**src/rtl/prog_moore_fsm.sv**
```systemverilog
// Table-driven Moore FSM: next-state and output tables are loaded through a config port, then stepped while run=1.
// Optional expected-output comparator and mismatch counter are built only when FSM_EXP_CHECK_EN is defined.
module prog_moore_fsm #(
  parameter int NUM_STATES  = 8,
  parameter int STATE_W     = 3,
  parameter int IN_W        = 2,
  parameter int OUT_W       = 4,
  parameter int RESET_STATE = 0
) (
  input  logic                                          clk,
  input  logic                                          reset,
  input  logic                                          cfg_we,
  input  logic                                          cfg_sel,
  input  logic [STATE_W+IN_W-1:0]                       cfg_addr,
  input  logic [((STATE_W > OUT_W) ? STATE_W : OUT_W)-1:0] cfg_data,
  input  logic                                          run,
  input  logic                                          restart,
  input  logic [IN_W-1:0]                               in,
  input  logic [OUT_W-1:0]                              exp_out,
  output logic [STATE_W-1:0]                            state,
  output logic [OUT_W-1:0]                              out,
  output logic                                          cfg_err,
  output logic                                          illegal,
  output logic                                          mismatch,
  output logic [7:0]                                    mismatch_cnt
);

  localparam int AW = STATE_W + IN_W;
  localparam logic [STATE_W-1:0] RST_S = STATE_W'(RESET_STATE);

  typedef enum logic {IDLE, STEP} mode_t;

  mode_t              mode;
  logic [STATE_W-1:0] ns_table  [2**AW];
  logic [OUT_W-1:0]   out_table [2**STATE_W];
  logic [STATE_W-1:0] state_nxt;
  logic [STATE_W-1:0] lookup;
  logic               illegal_hit;
  logic               addr_ok;
  logic               cfg_ok;
  logic               cfg_bad;

  always_comb mode = run ? STEP : IDLE;

  // Tables are sized to full power-of-two depth; rows at or above NUM_STATES are never written.
  always_comb begin
    addr_ok = 32'(cfg_addr[AW-1:IN_W]) < NUM_STATES;
    cfg_ok  = 1'b0;
    cfg_bad = 1'b0;
    if (cfg_we) begin
      if (mode == IDLE && addr_ok) cfg_ok  = 1'b1;
      else                         cfg_bad = 1'b1;
    end
  end

  always_comb begin
    lookup      = ns_table[{state, in}];
    state_nxt   = state;
    illegal_hit = 1'b0;
    if (restart) begin
      state_nxt = RST_S;
    end else begin
      case (mode)
        STEP: begin
          if (32'(lookup) < NUM_STATES) state_nxt   = lookup;
          else                          illegal_hit = 1'b1;
        end
        default: state_nxt = state;
      endcase
    end
  end

  always_ff @(posedge clk or negedge reset) begin
    if (!reset) begin
      state   <= RST_S;
      cfg_err <= 1'b0;
      illegal <= 1'b0;
    end else begin
      state <= state_nxt;
      if (cfg_bad)     cfg_err <= 1'b1;
      if (illegal_hit) illegal <= 1'b1;
    end
  end

  always_ff @(posedge clk or negedge reset) begin
    if (!reset) begin
      for (int unsigned i = 0; i < 2**AW; i++)      ns_table[i]  <= RST_S;
      for (int unsigned i = 0; i < 2**STATE_W; i++) out_table[i] <= '0;
    end else if (cfg_ok) begin
      if (cfg_sel) out_table[cfg_addr[AW-1:IN_W]] <= cfg_data[OUT_W-1:0];
      else         ns_table[cfg_addr]             <= cfg_data[STATE_W-1:0];
    end
  end

  always_comb out = out_table[state];

`ifdef FSM_EXP_CHECK_EN
  always_ff @(posedge clk or negedge reset) begin
    if (!reset) begin
      mismatch     <= 1'b0;
      mismatch_cnt <= '0;
    end else if (mode == STEP && out != exp_out) begin
      mismatch <= 1'b1;
      if (mismatch_cnt != '1) mismatch_cnt <= mismatch_cnt + 8'd1;
    end
  end
`else
  logic unused_exp;
  always_comb begin
    mismatch     = 1'b0;
    mismatch_cnt = '0;
    unused_exp   = ^exp_out;
  end
`endif

endmodule

```
**config.mk**
```make
export PLATFORM = asap7
export DESIGN_NAME = prog_moore_fsm
export DESIGN_NICKNAME = d
export VERILOG_FILES = /design/src/rtl/prog_moore_fsm.sv
export SDC_FILE = /design/constraint.sdc
export NUM_CORES = 1
export LEC_CHECK = 0
export ABC_AREA = 1
export CORE_ASPECT_RATIO = 2
export CORE_MARGIN = 2
export CORE_UTILIZATION = 31
export CORNER = WC
export CTS_CLUSTER_DIAMETER = 8
export DETAILED_ROUTE_END_ITERATION = 10
export DONT_BUFFER_PORTS = 1
export PLACE_DENSITY = 0.57
export SETUP_SLACK_MARGIN = 15.0
export SYNTH_ARGS = -nofsm -noshare
export SYNTH_HDL_FRONTEND = slang
export SYNTH_SLANG_ARGS = --single-unit
export TNS_END_PERCENT = 20
```
**constraint.sdc**
```tcl
# times in ps, capacitances in fF
create_clock -name clk -period 440 [get_ports clk]
set_input_delay 88 -clock clk [delete_from_list [all_inputs] [get_ports clk]]
set_output_delay 88 -clock clk [all_outputs]
set_load 1 [all_outputs]
```
Yosys cells after proc, flatten, opt, wreduce, memory -nomap -nowiden
Cells that the tools add are included.
{"block": "totals", "reg_bits": 132, "input_bits": 21, "out_inout_bits": 18, "elab_cells": 77}
{"block": "classes", "order_cmp": 6, "muxes": 19, "bitwise_logic": 5, "reduce_logical": 5}
{"op": "bitwise mux 96 bit", "n": 1}
{"op": "bitwise mux 32 bit", "n": 1}
{"op": "binary-select mux 3 bit (select 5 bit)", "n": 1}
{"op": "demux 3 bit (select 5 bit)", "n": 1}
{"op": "two-way mux 3 bit", "n": 5}
{"op": "binary-select mux 4 bit (select 3 bit)", "n": 1}
{"op": "demux 4 bit (select 3 bit)", "n": 1}
{"op": ">= comparator 6 bit, second input constant", "n": 2}
{"op": "two-way mux 4 bit", "n": 3}
{"op": "inverter 5 -> 6 bit", "n": 2}
{"op": ">= comparator 4 bit, second input constant", "n": 2}
{"op": "inverter 3 -> 4 bit", "n": 2}
{"op": "< comparator 6 x 1 -> 1 bit, second input constant", "n": 1}
{"op": "two-way mux 1 bit", "n": 5}
{"op": "< comparator 4 x 1 -> 1 bit, second input constant", "n": 1}
{"op": "AND reduction 2 bit", "n": 2}
{"op": "logical AND 1 bit", "n": 2}
{"op": "nonzero test 2 bit", "n": 1}
{"op": "inverter 1 bit", "n": 1}

Logic depth before layout (Yosys ltp)
Gate-level depths: netlist (run 1).
{"block": "logic_depth", "ltp_word": 6, "ltp_mapped": 9, "mapped_depth_nobuf": 8}

Worst setup path before layout (run 1)
OpenSTA, ideal clock, no wires.
{"block": "synth_path", "path_type": "register to output", "startpoint": "reg state[0]", "endpoint": "out out[0]", "arrival_ps": 295.6, "required_ps": 352.0, "setup_slack_ps": 56.4, "path_stages_with_launch": 8, "n_path_buf": 2, "cell_sequence": "DFFASRHQNx1 BUFx3 INVx2 BUFx6f OA21x2 OA21x2 OAI21x1 NAND2x1"}
{"block": "synth_between", "elab_chain_cells": 4}
{"item": "from (decl)", "line": "20", "source": "output logic [STATE_W-1:0] state,"}
{"item": "from (signal assigned)", "line": "79", "source": "state <= state_nxt;"}
{"item": "inverter 3 -> 4 bit (not written as such)", "line": "95", "source": "always_comb out = out_table[state];"}
{"item": "binary-select mux 4 bit (select 3 bit)", "line": "95"}
{"item": "two-way mux 4 bit (not written as such) (2 in a row)", "line": "95"}
{"item": "to (decl)", "line": "21", "source": "output logic [OUT_W-1:0] out,"}
No other way between the ends. The select of a mux whose other input is x is not followed.

Worst setup path in the final report (run 1)
{"block": "layout_path", "startpoint": "reg state[1]", "endpoint": "out out[2]"}
The elaborated chain is that of the path after synthesis.

==> summary.md, run 1 <==
| Metric | Value |
|---|---|
| Die span in x | approximately 18 um |
| Post-synthesis sequential area ratio | 0.442 |
| Setup Skew | roughly 9.3 ps |
| Peak Freq | a little under 2 GHz |
| Commonest cells after routing, fill and taps aside | 132 x DFFASRHQNx1, 132 x TIEHIx1, 128 x NAND2x1 |
| Layout cell share with drive strength beyond 1 | 0.295 |
| Worst IR Drop VDD | 3.02 mV |
| Vias in the first global route | 6763 |
| Final max-slew violation count | 0 |
| Worst-Skew Late Latency | approximately 120 ps |
| Std-Cell Rows | 99 |
| Die span in y | 31.0 um |
| Critical path arrival | around 420 ps |
| Multi-input logic area | between 50 and 60 sq um |
| M4 wire length | between 150 and 200 um |
| Fin cells | roughly 1100 |
| Worst Tran Pin Value | 213 ps |
| WL per Instance | between 2 and 2.5 um |
| Final WS setup | -65.7 ps |
| Routed WL | 2.62 mm |
| Post-Syn Area | between 100 and 150 sq um |
| Area delta synth->final | 16.5% |
| TritonCTS Buffers | 17 |
| Synth unique cells | 28 |
| Min Clock Period, post-route | about 500 ps |
| Synth area leader | DFFASRHQNx1 |
| I/O Buffers | 0 |
| Failing checks | negative setup slack |
| Crit Path Max Fanout | 17 |
| GPL Wtd Cong | around 0.55 |
| Vias per inst | ~6.3 |
| RSZ-0062 raised after global routing | true |
| Maxcap violations | 0 |
| Die area | roughly 540 sq um |
| # diodes | 0 |
| Reg2Reg Depth | 8 |
| Maximum clock path buffer count | 2 |
| Final net count | ~950 |
| Number of detailed-route iterations in the first pass | 4 |
| Max layer used | M5 |
| CTS tree | built |
| Post-DP HPWL | 1.75 mm |
| Clock slew at reported path FFs | 19 ps |
| Cells after DPL | roughly 1100 |
| Headroom to the max-slew limit | 0.334 |
| Num Clock Sinks | roughly 130 |
| Crit path launch type | flop |
| First DRT Iteration DRCs | 67 |
| Reg area | between 50 and 60 sq um |
| Worst slack at placement | about 28 ps |
| Initial Util | 0.315 |
| First-pass GRT wire length | around 4 mm |
| Top-area cell type share of the netlist area | 0.442 |
| Fillers | between 1500 and 2000 |
| Root buf cell | BUFx8 |
| Synth warnings | 1 |
| Worst Path Required | 352 ps |
| Wl on M2 | 862 um |
| Status | finished with violations |
| Period utilization | 1.15 |
| Gr ovfl total | 0 |
| Leakage power | between 1000 and 1500 nW |
| I/O pin count | 39 |
| Overall Power | 0.842 mW |
| H-tree lvl count | 4 |
| M3 Routed Length | 1.53 mm |
| FF+latch count, synth | between 100 and 150 |
| Worst Setup End Kind | output port |
| Worst R2R Start | state[1] |
| Hold Path Stages | 4 |
| Syn Area/Cell | about 0.14 sq um |
| Antenna-violating nets left | 0 |
| WS Path Type | flop to output port |
| Setup violators final | 4 |
| Largest net degree at the start of global routing | 133 |
| Hold Crit Class | input port to flop |
| Synth area leaders | DFFASRHQNx1 44%, NAND2x1 9.9%, OA21x2 9.7% |
| Fin Hold WS | between 1.5 and 2 ps |
| CORE AREA | roughly 360 sq um |
| Power Dens Cells | 6390 nW/um^2 |
| Critical Path Start | state[1] |
| Via count | 7200 |
| Min-Delay Startpoint | run |
| Total GRT Usage | 0.0597 |
| Synth Instances | 781 |
| Hold Fails Final Rpt | 0 |
| DRC Markers | 0 |
## registers in the layout (all words and copies together) (netlist names)
name / count
ns_table: 96
out_table: 32
state: 3
cfg_err: 1
## where the power goes
group,switching [mW],internal (mW)
registers,0.0182,0.273
logic,0.0877,0.0773
clock network,0.134,0.251
total,0.240,0.601
## cell type report
cell class | count | share of cell area
multi-input combinational | 532 | 0.415
inverter | 65 | 0.0251
clock buffer | 23 | 0.0489
tap | 198 | 0.0438
tie | 142 | 0.0471
sequential | 132 | 0.379
timing repair buffer | 40 | 0.0348
clock inverter | 9 | 0.00597
## worst max-delay path, cell delays in order (launching register included)
cell         delay [ps]
DFFASRHQNx1         112
BUFx6f               61
OA21x2               42
OA21x2               36
OAI21x1              20
NAND2x1              31
## cells in the mapped netlist
cell / count
BUFx4f: 1
NOR2x1: 66
BUFx12f: 4
AND3x2: 5
AND3x1: 1
AOI21x1: 36
INVx1: 58
BUFx3: 11
TIEHIx1: 1
NOR3x1: 2
OA211x2: 1
OA21x2: 108
AOI211x1: 6
OR3x1: 2
AND2x2: 8
OAI21x1: 38
BUFx6f: 6
AO21x2: 29
BUFx2: 28
AO21x1: 54
AND3x4: 8
INVx2: 5
INVx3: 1
NAND2x1: 128
TIELOx1: 1
NAND2x2: 40
DFFASRHQNx1: 132
CKINVDCx11: 1
## final timing paths
| check | endpoint | slack, ps |
|---|---|---|
| max reg2reg | state[1] | 30 |
| max | out[2] | -66 |
| min reg2reg | out_table[8] | 102 |
| min | state[2] | 2 |
| min in group asynchronous | ns_table[26] | 4 |
| max in group asynchronous | ns_table[75] | 302 |
## per-stage QoR
stage	utilization	setup TNS, ps	cell area, sq um
4_1_cts	0.364	-281	131
6_report	0.367	-255	132
2_1_floorplan	-	0	119
3_3_place_gp	0.340	0	122
3_5_place_dp	0.340	0	122
5_1_grt	0.367	-320	132
## metal layers
metal | track usage | vias up
M6 | 0 | 0
M2 | 0.109 | 4208
M1 | - | 2690
M3 | 0.143 | 264
M4 | 0.0159 | 38
M7 | 0 | -
M5 | 0.0173 | 0
## kinds of logic (layout without fill, tap and decap cells)
family,Yosys count,in the layout,synth area share
simple gates,260,260,0.232
compound gates,272,272,0.252
flops,132,132,0.442
other cells,2,142,0.000773
buf+inv,115,137,0.0736
## what timing repair did
action	CTS	global route
setup buffers	4	0
hold buffers	10	1
endpoints found under the hold margin	219	1
pin swaps	3	1
setup endpoints to repair	5	6
Power figures use the tool's default switching activity.
==> inputs of run 2 (changes only) <==
--- a/config.mk
+++ b/config.mk
@@ -13,6 +13,7 @@
 export CTS_CLUSTER_DIAMETER = 8
 export DETAILED_ROUTE_END_ITERATION = 10
 export DONT_BUFFER_PORTS = 1
+export GPL_TIMING_DRIVEN = 0
 export PLACE_DENSITY = 0.57
 export SETUP_SLACK_MARGIN = 15.0
 export SYNTH_ARGS = -nofsm -noshare
==> run 2 against run 1 <==
Effect of this change: the run still ends with negative setup slack unresolved; critical endpoint is now out[0]; clock power is 3% higher; largest cell class unchanged; clock skew is 1.1 ps higher; worst setup slack better by 12 ps.
==> summary.md, run 2 (synthesis gave the netlist of run 1 again) <==
| Metric | Value |
|---|---|
| Slowest-stage cell, CP | DFFASRHQNx1 (unchanged) |
| Die area | 543 sq um (unchanged) |
| TritonCTS Buffers | 17 (unchanged) |
| Worst R2R Start | state[1] (unchanged) |
| Worst Setup End Kind | output port (unchanged) |
| Worst Tran Pin Value | 208 ps (was 213 ps) |
| Fillers | 1749 (was 1700) |
| Clock slew at reported path FFs | 18 ps (was 19 ps) |
| Period utilization | 1.12 (was 1.15) |
| Hold Fails Final Rpt | 0 (unchanged) |
| Vias per inst | 6.36 (was 6.31) |
| Biggest register | ns_table (unchanged) |
| Worst IR Drop VDD | 3.04 mV (was 3.02 mV) |
| Num Clock Sinks | 132 (unchanged) |
| Slowest stage delay, CP | 91 ps (was 112 ps) |
| Fin Hold WS | 8.06 ps (was 1.94 ps) |
| Critical path arrival | 406 ps (was 418 ps) |
| CTS tree | built (unchanged) |
| Hold EP | cfg_err (was state[2]) |
| WS Path Type | flop to output port (unchanged) |
| Worst Path Required | 352 ps (about the same) |
| Headroom to the max-slew limit | 0.349 (was 0.334) |
| CORE AREA | 359 sq um (unchanged) |
| Post-DP HPWL | 2.07 mm (was 1.75 mm) |
| GPL Wtd Cong | 0.550 (was 0.547) |
| Vias in the first global route | 6666 (was 6763) |
| Largest net degree at the start of global routing | 133 (unchanged) |
| Overall Power | 0.869 mW (was 0.842 mW) |
| WL per Instance | 2.48 um (was 2.29 um) |
| Power Dens Cells | 6400 nW/um^2 (was 6390 nW/um^2) |
| Antenna-violating nets left | 0 (unchanged) |
| Reg2Reg Depth | 9 (was 8) |
| Largest regs | ns_table: 96 flops, out_table: 32 flops, state: 3 flops (unchanged) |
| Crit path top cell by count | OA21x2 (unchanged) |
| FF-to-FF End | state[1] (unchanged) |
| Gr ovfl total | 0 (unchanged) |
| Peak Freq | 2.03 GHz (was 1.98 GHz) |
| Routed WL | 2.91 mm (was 2.62 mm) |
| I/O Buffers | 0 (unchanged) |
| Status | finished with violations (unchanged) |
| Critical-path cell list | BUFx6f > INVx6 > BUFx12f > OA21x2 > OA21x2 > OAI21x1 > NAND2x1 (was BUFx6f > OA21x2 > OA21x2 > OAI21x1 > NAND2x1) |
| Maxcap violations | 0 (unchanged) |
| H-tree lvl count | 4 (unchanged) |
| Number of detailed-route iterations in the first pass | 3 (was 4) |
| TNS Setup | -204 ps (was -255 ps) |
| Multi-input logic area | 54.7 sq um (unchanged) |
| Die span in y | 31.0 um (unchanged) |
| Total GRT Usage | 0.0649 (was 0.0597) |
| Setup Skew | 10.4 ps (was 9.32 ps) |
| Maximum clock path buffer count | 2 (unchanged) |
| Hold Crit Class | input port to flop (unchanged) |
| Final WS setup | -53.7 ps (was -65.7 ps) |
| Min-Delay Startpoint | run (unchanged) |
| # diodes | 0 (unchanged) |
| Initial Util | 0.315 (unchanged) |
| Crit Path Max Fanout | 9 (was 17) |
| Reg area | 50.0 sq um (unchanged) |
| DRC Markers | 0 (unchanged) |
| Layout cell share with drive strength beyond 1 | 0.317 (was 0.295) |
| Root buf cell | BUFx8 (unchanged) |
| Crit path launch type | flop (unchanged) |
| First-pass GRT wire length | 4.20 mm (was 3.96 mm) |
| Final max-slew violation count | 0 (unchanged) |
| Worst-Skew Late Latency | 115 ps (was 116 ps) |
| Via count | 7451 (was 7200) |
| Min Clock Period, post-route | 494 ps (was 506 ps) |
| Final net count | 981 (was 951) |
| FF-to-FF setup slack | 69 ps (was 30 ps) |
| Commonest cells after routing, fill and taps aside | 132 x DFFASRHQNx1, 132 x TIEHIx1, 128 x NAND2x1 (unchanged) |
| Largest register FFs | 96 (unchanged) |
| Leakage power | 1440 nW (was 1340 nW) |
| Hold Path Stages | 2 (was 4) |
| Area delta synth->final | 19.9% (was 16.5%) |
| Failing checks | negative setup slack (unchanged) |
| Setup violators final | 4 (unchanged) |
| Die span in x | 17.5 um (unchanged) |
| I/O pin count | 39 (unchanged) |
| First DRT Iteration DRCs | 105 (was 67) |
| Std-Cell Rows | 99 (unchanged) |
| RSZ-0062 raised after global routing | true (unchanged) |
-- run 2: layout make-up --
class                           instances  area share
Multi-Input combinational cell        532       0.403
Tap cell                              198      0.0425
Buffer                                 50      0.0421
Inverter                               65      0.0252
Sequential cell                       132       0.369
Timing Repair Buffer                   20      0.0177
Clock buffer                           24      0.0492
Clock inverter                          8     0.00526
Tie cell                              142      0.0458
-- run 2: worst max-delay path by stage --
stage               startpoint  endpoint  slack [ps]  depth (start not counted)
floorplan             state[0]    out[0]          56                          7
global placement      state[1]    out[0]           3                          6
detailed placement    state[1]    out[0]           3                          6
CTS                   state[1]    out[0]         -64                          6
global route          state[1]    out[0]         -73                          6
finish                state[0]    out[0]         -54                          7
-- run 2: layer usage --
layer | vias up | share of wire | track usage | wire length (um)
M7 | - | 0 | 0 | 0
M6 | 0 | 0 | 0 | 0
M5 | 0 | 0.017 | 0.0159 | 48
M4 | 27 | 0.055 | 0.0133 | 160
M3 | 285 | 0.60 | 0.160 | 1750
M2 | 4389 | 0.33 | 0.120 | 945
M1 | 2750 | - | - | -
-- run 2: through the flow --
step / instance area [sq um] / instances / utilization / setup slack (ps)
global route: 136 / 1171 / 0.378 / -72.5
detailed placement: 125 / 1119 / 0.348 / 2.52
CTS: 134 / 1166 / 0.374 / -64.1
floorplan: 119 / 921 / - / 56.4
global placement: 125 / 1119 / 0.348 / 2.51
finish: 136 / 1171 / 0.378 / -53.7
-- run 2: report_power, final --
group | switching [mW] | internal [mW]
logic | 0.0980 | 0.0838
registers | 0.0179 | 0.273
clock network | 0.136 | 0.259
total | 0.252 | 0.616
-- run 2: repair_timing --
| item | CTS | global route |
|---|---|---|
| hold buffers | 10 | 3 |
| setup buffers | 4 | 0 |
| pin swaps | 1 | 3 |
| hold endpoints to repair | 143 | 24 |
| endpoints found under the setup margin | 7 | 5 |
| gates cloned | 1 | 0 |
-- run 2: worst max-delay path: cells and delay by family, from the launching register on --
family / cells / cell delay, ps
and+or+nand+nor: 1 / 27
AOI/OAI and AO/OA: 3 / 80
buffers and inverters: 3 / 92
DFF: 1 / 91
==> inputs of run 3 (changes only) <==
--- a/config.mk
+++ b/config.mk
@@ -10,6 +10,7 @@
 export CORE_MARGIN = 2
 export CORE_UTILIZATION = 31
 export CORNER = WC
+export CTS_BUF_LIST = BUFx4_ASAP7_75t_R
 export CTS_CLUSTER_DIAMETER = 8
 export DETAILED_ROUTE_END_ITERATION = 10
 export DONT_BUFFER_PORTS = 1
==> run 3 against run 2 <==
Effect of this change: the run still ends with negative setup slack unresolved; clock power is 55% lower; wire length about the same; global-route usage barely moved; hold slack worse by 2.2 ps; cell area fell by 3.4%; sequential share of layout area grew 1.3 points; power is 25% lower; first-iteration DRC count is 27% lower; count of clock-buffer cells in the layout fell by 7; via count shrank 0.47%; die area stayed put; critical path type unchanged.
==> summary.md, run 3 (synthesis gave the netlist of run 1 again) <==
| Metric | Value |
|---|---|
| FF-to-FF End | state[2] (was state[1]) |
| Post-DP HPWL | 2.07 mm (unchanged) |
| FF-to-FF setup slack | 74 ps (was 69 ps) |
| Maximum clock path buffer count | 2 (unchanged) |
| Worst Tran Pin Value | 213 ps (was 208 ps) |
| Switching power total | 0.228 mW (was 0.252 mW) |
| DRC Markers | 0 (unchanged) |
| Clock slew at reported path FFs | 36 ps (was 18 ps) |
| # diodes | 0 (unchanged) |
| Maxcap violations | 0 (unchanged) |
| Status | finished with violations (unchanged) |
| TNS Setup | -250 ps (was -204 ps) |
| CTS tree | built (unchanged) |
| Switching Share | 0.351 (was 0.290) |
| Setup violators final | 4 (unchanged) |
| Area delta synth->final | 15.8% (was 19.9%) |
| Min-Delay Startpoint | run (unchanged) |
| Root buf cell | BUFx4 (was BUFx8) |
| Routed WL | 2.90 mm (was 2.91 mm) |
| Layout Utilization | 0.365 (was 0.378) |
| Fin Hold WS | 5.81 ps (was 8.06 ps) |
| Reg2Reg Depth | 7 (was 9) |
| Hold Fails Final Rpt | 0 (unchanged) |
| Worst Setup End Kind | output port (unchanged) |
| Min Clock Period, post-route | 505 ps (was 494 ps) |
| Placement Cell Area | 125 sq um (unchanged) |
| WL per Instance | 2.48 um (about the same) |
| Via count | 7416 (was 7451) |
| Final WS setup | -64.8 ps (was -53.7 ps) |
| Fillers | 1778 (was 1749) |
| Part of the power in the clock network | 0.272 (was 0.455) |
| Crit Path Max Fanout | 10 (was 9) |
| Final net count | 980 (was 981) |
| Biggest register | ns_table (unchanged) |
| Die span in x | 17.5 um (unchanged) |
| RSZ-0062 raised after global routing | true (unchanged) |
| Peak Freq | 1.98 GHz (was 2.03 GHz) |
| Largest register FFs | 96 (unchanged) |
| Hold Crit Class | input port to flop (unchanged) |
| Multi-input logic area | 54.7 sq um (unchanged) |
| First-pass GRT wire length | 4.18 mm (was 4.20 mm) |
| Antenna-violating nets left | 0 (unchanged) |
| WS Path Type | flop to output port (unchanged) |
| First DRT Iteration DRCs | 77 (was 105) |
| Final max-slew violation count | 0 (unchanged) |
| Initial Util | 0.315 (unchanged) |
| Worst IR Drop VDD | 1.62 mV (was 3.04 mV) |
| Critical path arrival | 417 ps (was 406 ps) |
| Vias per inst | 6.34 (was 6.36) |
| Failing checks | negative setup slack (unchanged) |
| Die area | 543 sq um (unchanged) |
| Largest regs | ns_table: 96 flops, out_table: 32 flops, state: 3 flops (unchanged) |
| Leakage power | 1330 nW (was 1440 nW) |
| Worst R2R Start | state[1] (unchanged) |
| TritonCTS Buffers | 17 (unchanged) |
| I/O Buffers | 0 (unchanged) |
| Die span in y | 31.0 um (unchanged) |
| Headroom to the max-slew limit | 0.336 (was 0.349) |
| Total GRT Usage | 0.0647 (was 0.0649) |
| Layout cell share with drive strength beyond 1 | 0.316 (was 0.317) |
| Largest net degree at the start of global routing | 133 (unchanged) |
| Power Dens Cells | 4940 nW/um^2 (was 6400 nW/um^2) |
| Number of detailed-route iterations in the first pass | 3 (unchanged) |
| Reg area | 50.0 sq um (unchanged) |
| CORE AREA | 359 sq um (unchanged) |
| Final non-filler cell area | 131 sq um (was 136 sq um) |
| Worst Path Required | 352 ps (about the same) |
| H-tree lvl count | 4 (unchanged) |
| Period utilization | 1.15 (was 1.12) |
| Commonest cells after routing, fill and taps aside | 132 x DFFASRHQNx1, 132 x TIEHIx1, 128 x NAND2x1 (unchanged) |
| Worst-Skew Late Latency | 115 ps (about the same) |
| Gr ovfl total | 0 (unchanged) |
| Int Pwr | 0.419 mW (was 0.616 mW) |
| Comb power frac | 0.282 (was 0.210) |
| Crit path launch type | flop (unchanged) |
| Vias in the first global route | 6645 (was 6666) |
| Num Clock Sinks | 132 (unchanged) |
| I/O pin count | 39 (unchanged) |
| Hold EP | state[0] (was cfg_err) |
| Std-Cell Rows | 99 (unchanged) |
| Hold Path Stages | 4 (was 2) |
| Overall Power | 0.648 mW (was 0.869 mW) |
| GPL Wtd Cong | 0.550 (unchanged) |
| Setup Skew | 7.75 ps (was 10.4 ps) |
| Reg power frac | 0.445 (was 0.335) |
run 3: changes by cell type in the layout (fill, tap and decap cells not counted):
cell / delta
BUFx4: +17
INVx5: +1
BUFx2: -2
BUFx10: -5
INVx2: +7
BUFx16f: -16
BUFx8: -3
INVx6: -1
BUFx3: +1
run 3: how the worst max path moves through the flow:
stage	from	end	slack, ps
after floorplan	state[0]	out[0]	56
after global placement	state[1]	out[0]	3
after detailed placement	state[1]	out[0]	3
after CTS	state[1]	out[0]	-71
after global routing	state[1]	out[0]	-84
final	state[0]	out[0]	-65
run 3: critical path, cell delays in order (launching register included):
cell and delay [ps]:
DFFASRHQNx1 91, BUFx6f 36, BUFx3 54, OA21x2 44, OA21x2 33, OAI21x1 17
NAND2x1 27
run 3: area by class of cell:
| type | instances | area share |
|---|---|---|
| clock inverters | 15 | 0.00856 |
| inverters | 65 | 0.0260 |
| well taps | 198 | 0.0440 |
| repair buffers | 19 | 0.0181 |
| multi-input cells | 532 | 0.418 |
| flip-flops and latches | 132 | 0.382 |
| tie cells | 142 | 0.0474 |
| plain buffers | 50 | 0.0434 |
| clock buffers | 17 | 0.0132 |
run 3: layer usage:
| layer | wire (um) | track usage |
|---|---|---|
| M7 | 0 | 0 |
| M6 | 0 | 0 |
| M5 | 46 | 0.0139 |
| M4 | 156 | 0.0146 |
| M3 | 1750 | 0.160 |
| M2 | 947 | 0.120 |
run 3: metrics by stage:
step / worst slack, ps / cells
after detailed placement: 2.52 / 1119
after floorplan: 56.4 / 921
after global placement: 2.51 / 1119
after CTS: -71.2 / 1164
final: -64.8 / 1170
after global routing: -84.2 / 1170
run 3: what timing repair did:
item                                   CTS  global route
setup buffers                            4             1
gates cloned                             1             0
endpoints found under the hold margin  143            27
pin swaps                                1             5
setup endpoints to repair                7             5
hold buffers                             8             3
run 3: power groups by stage:
stage	logic [mW]	registers [mW]	clock network, mW
final	0.183	0.289	0.176
after global routing	0.191	0.290	0.188
after CTS	0.180	0.289	0.179
after detailed placement	0.165	0.295	0
after global placement	0.164	0.295	0
after floorplan	0.142	0.293	0
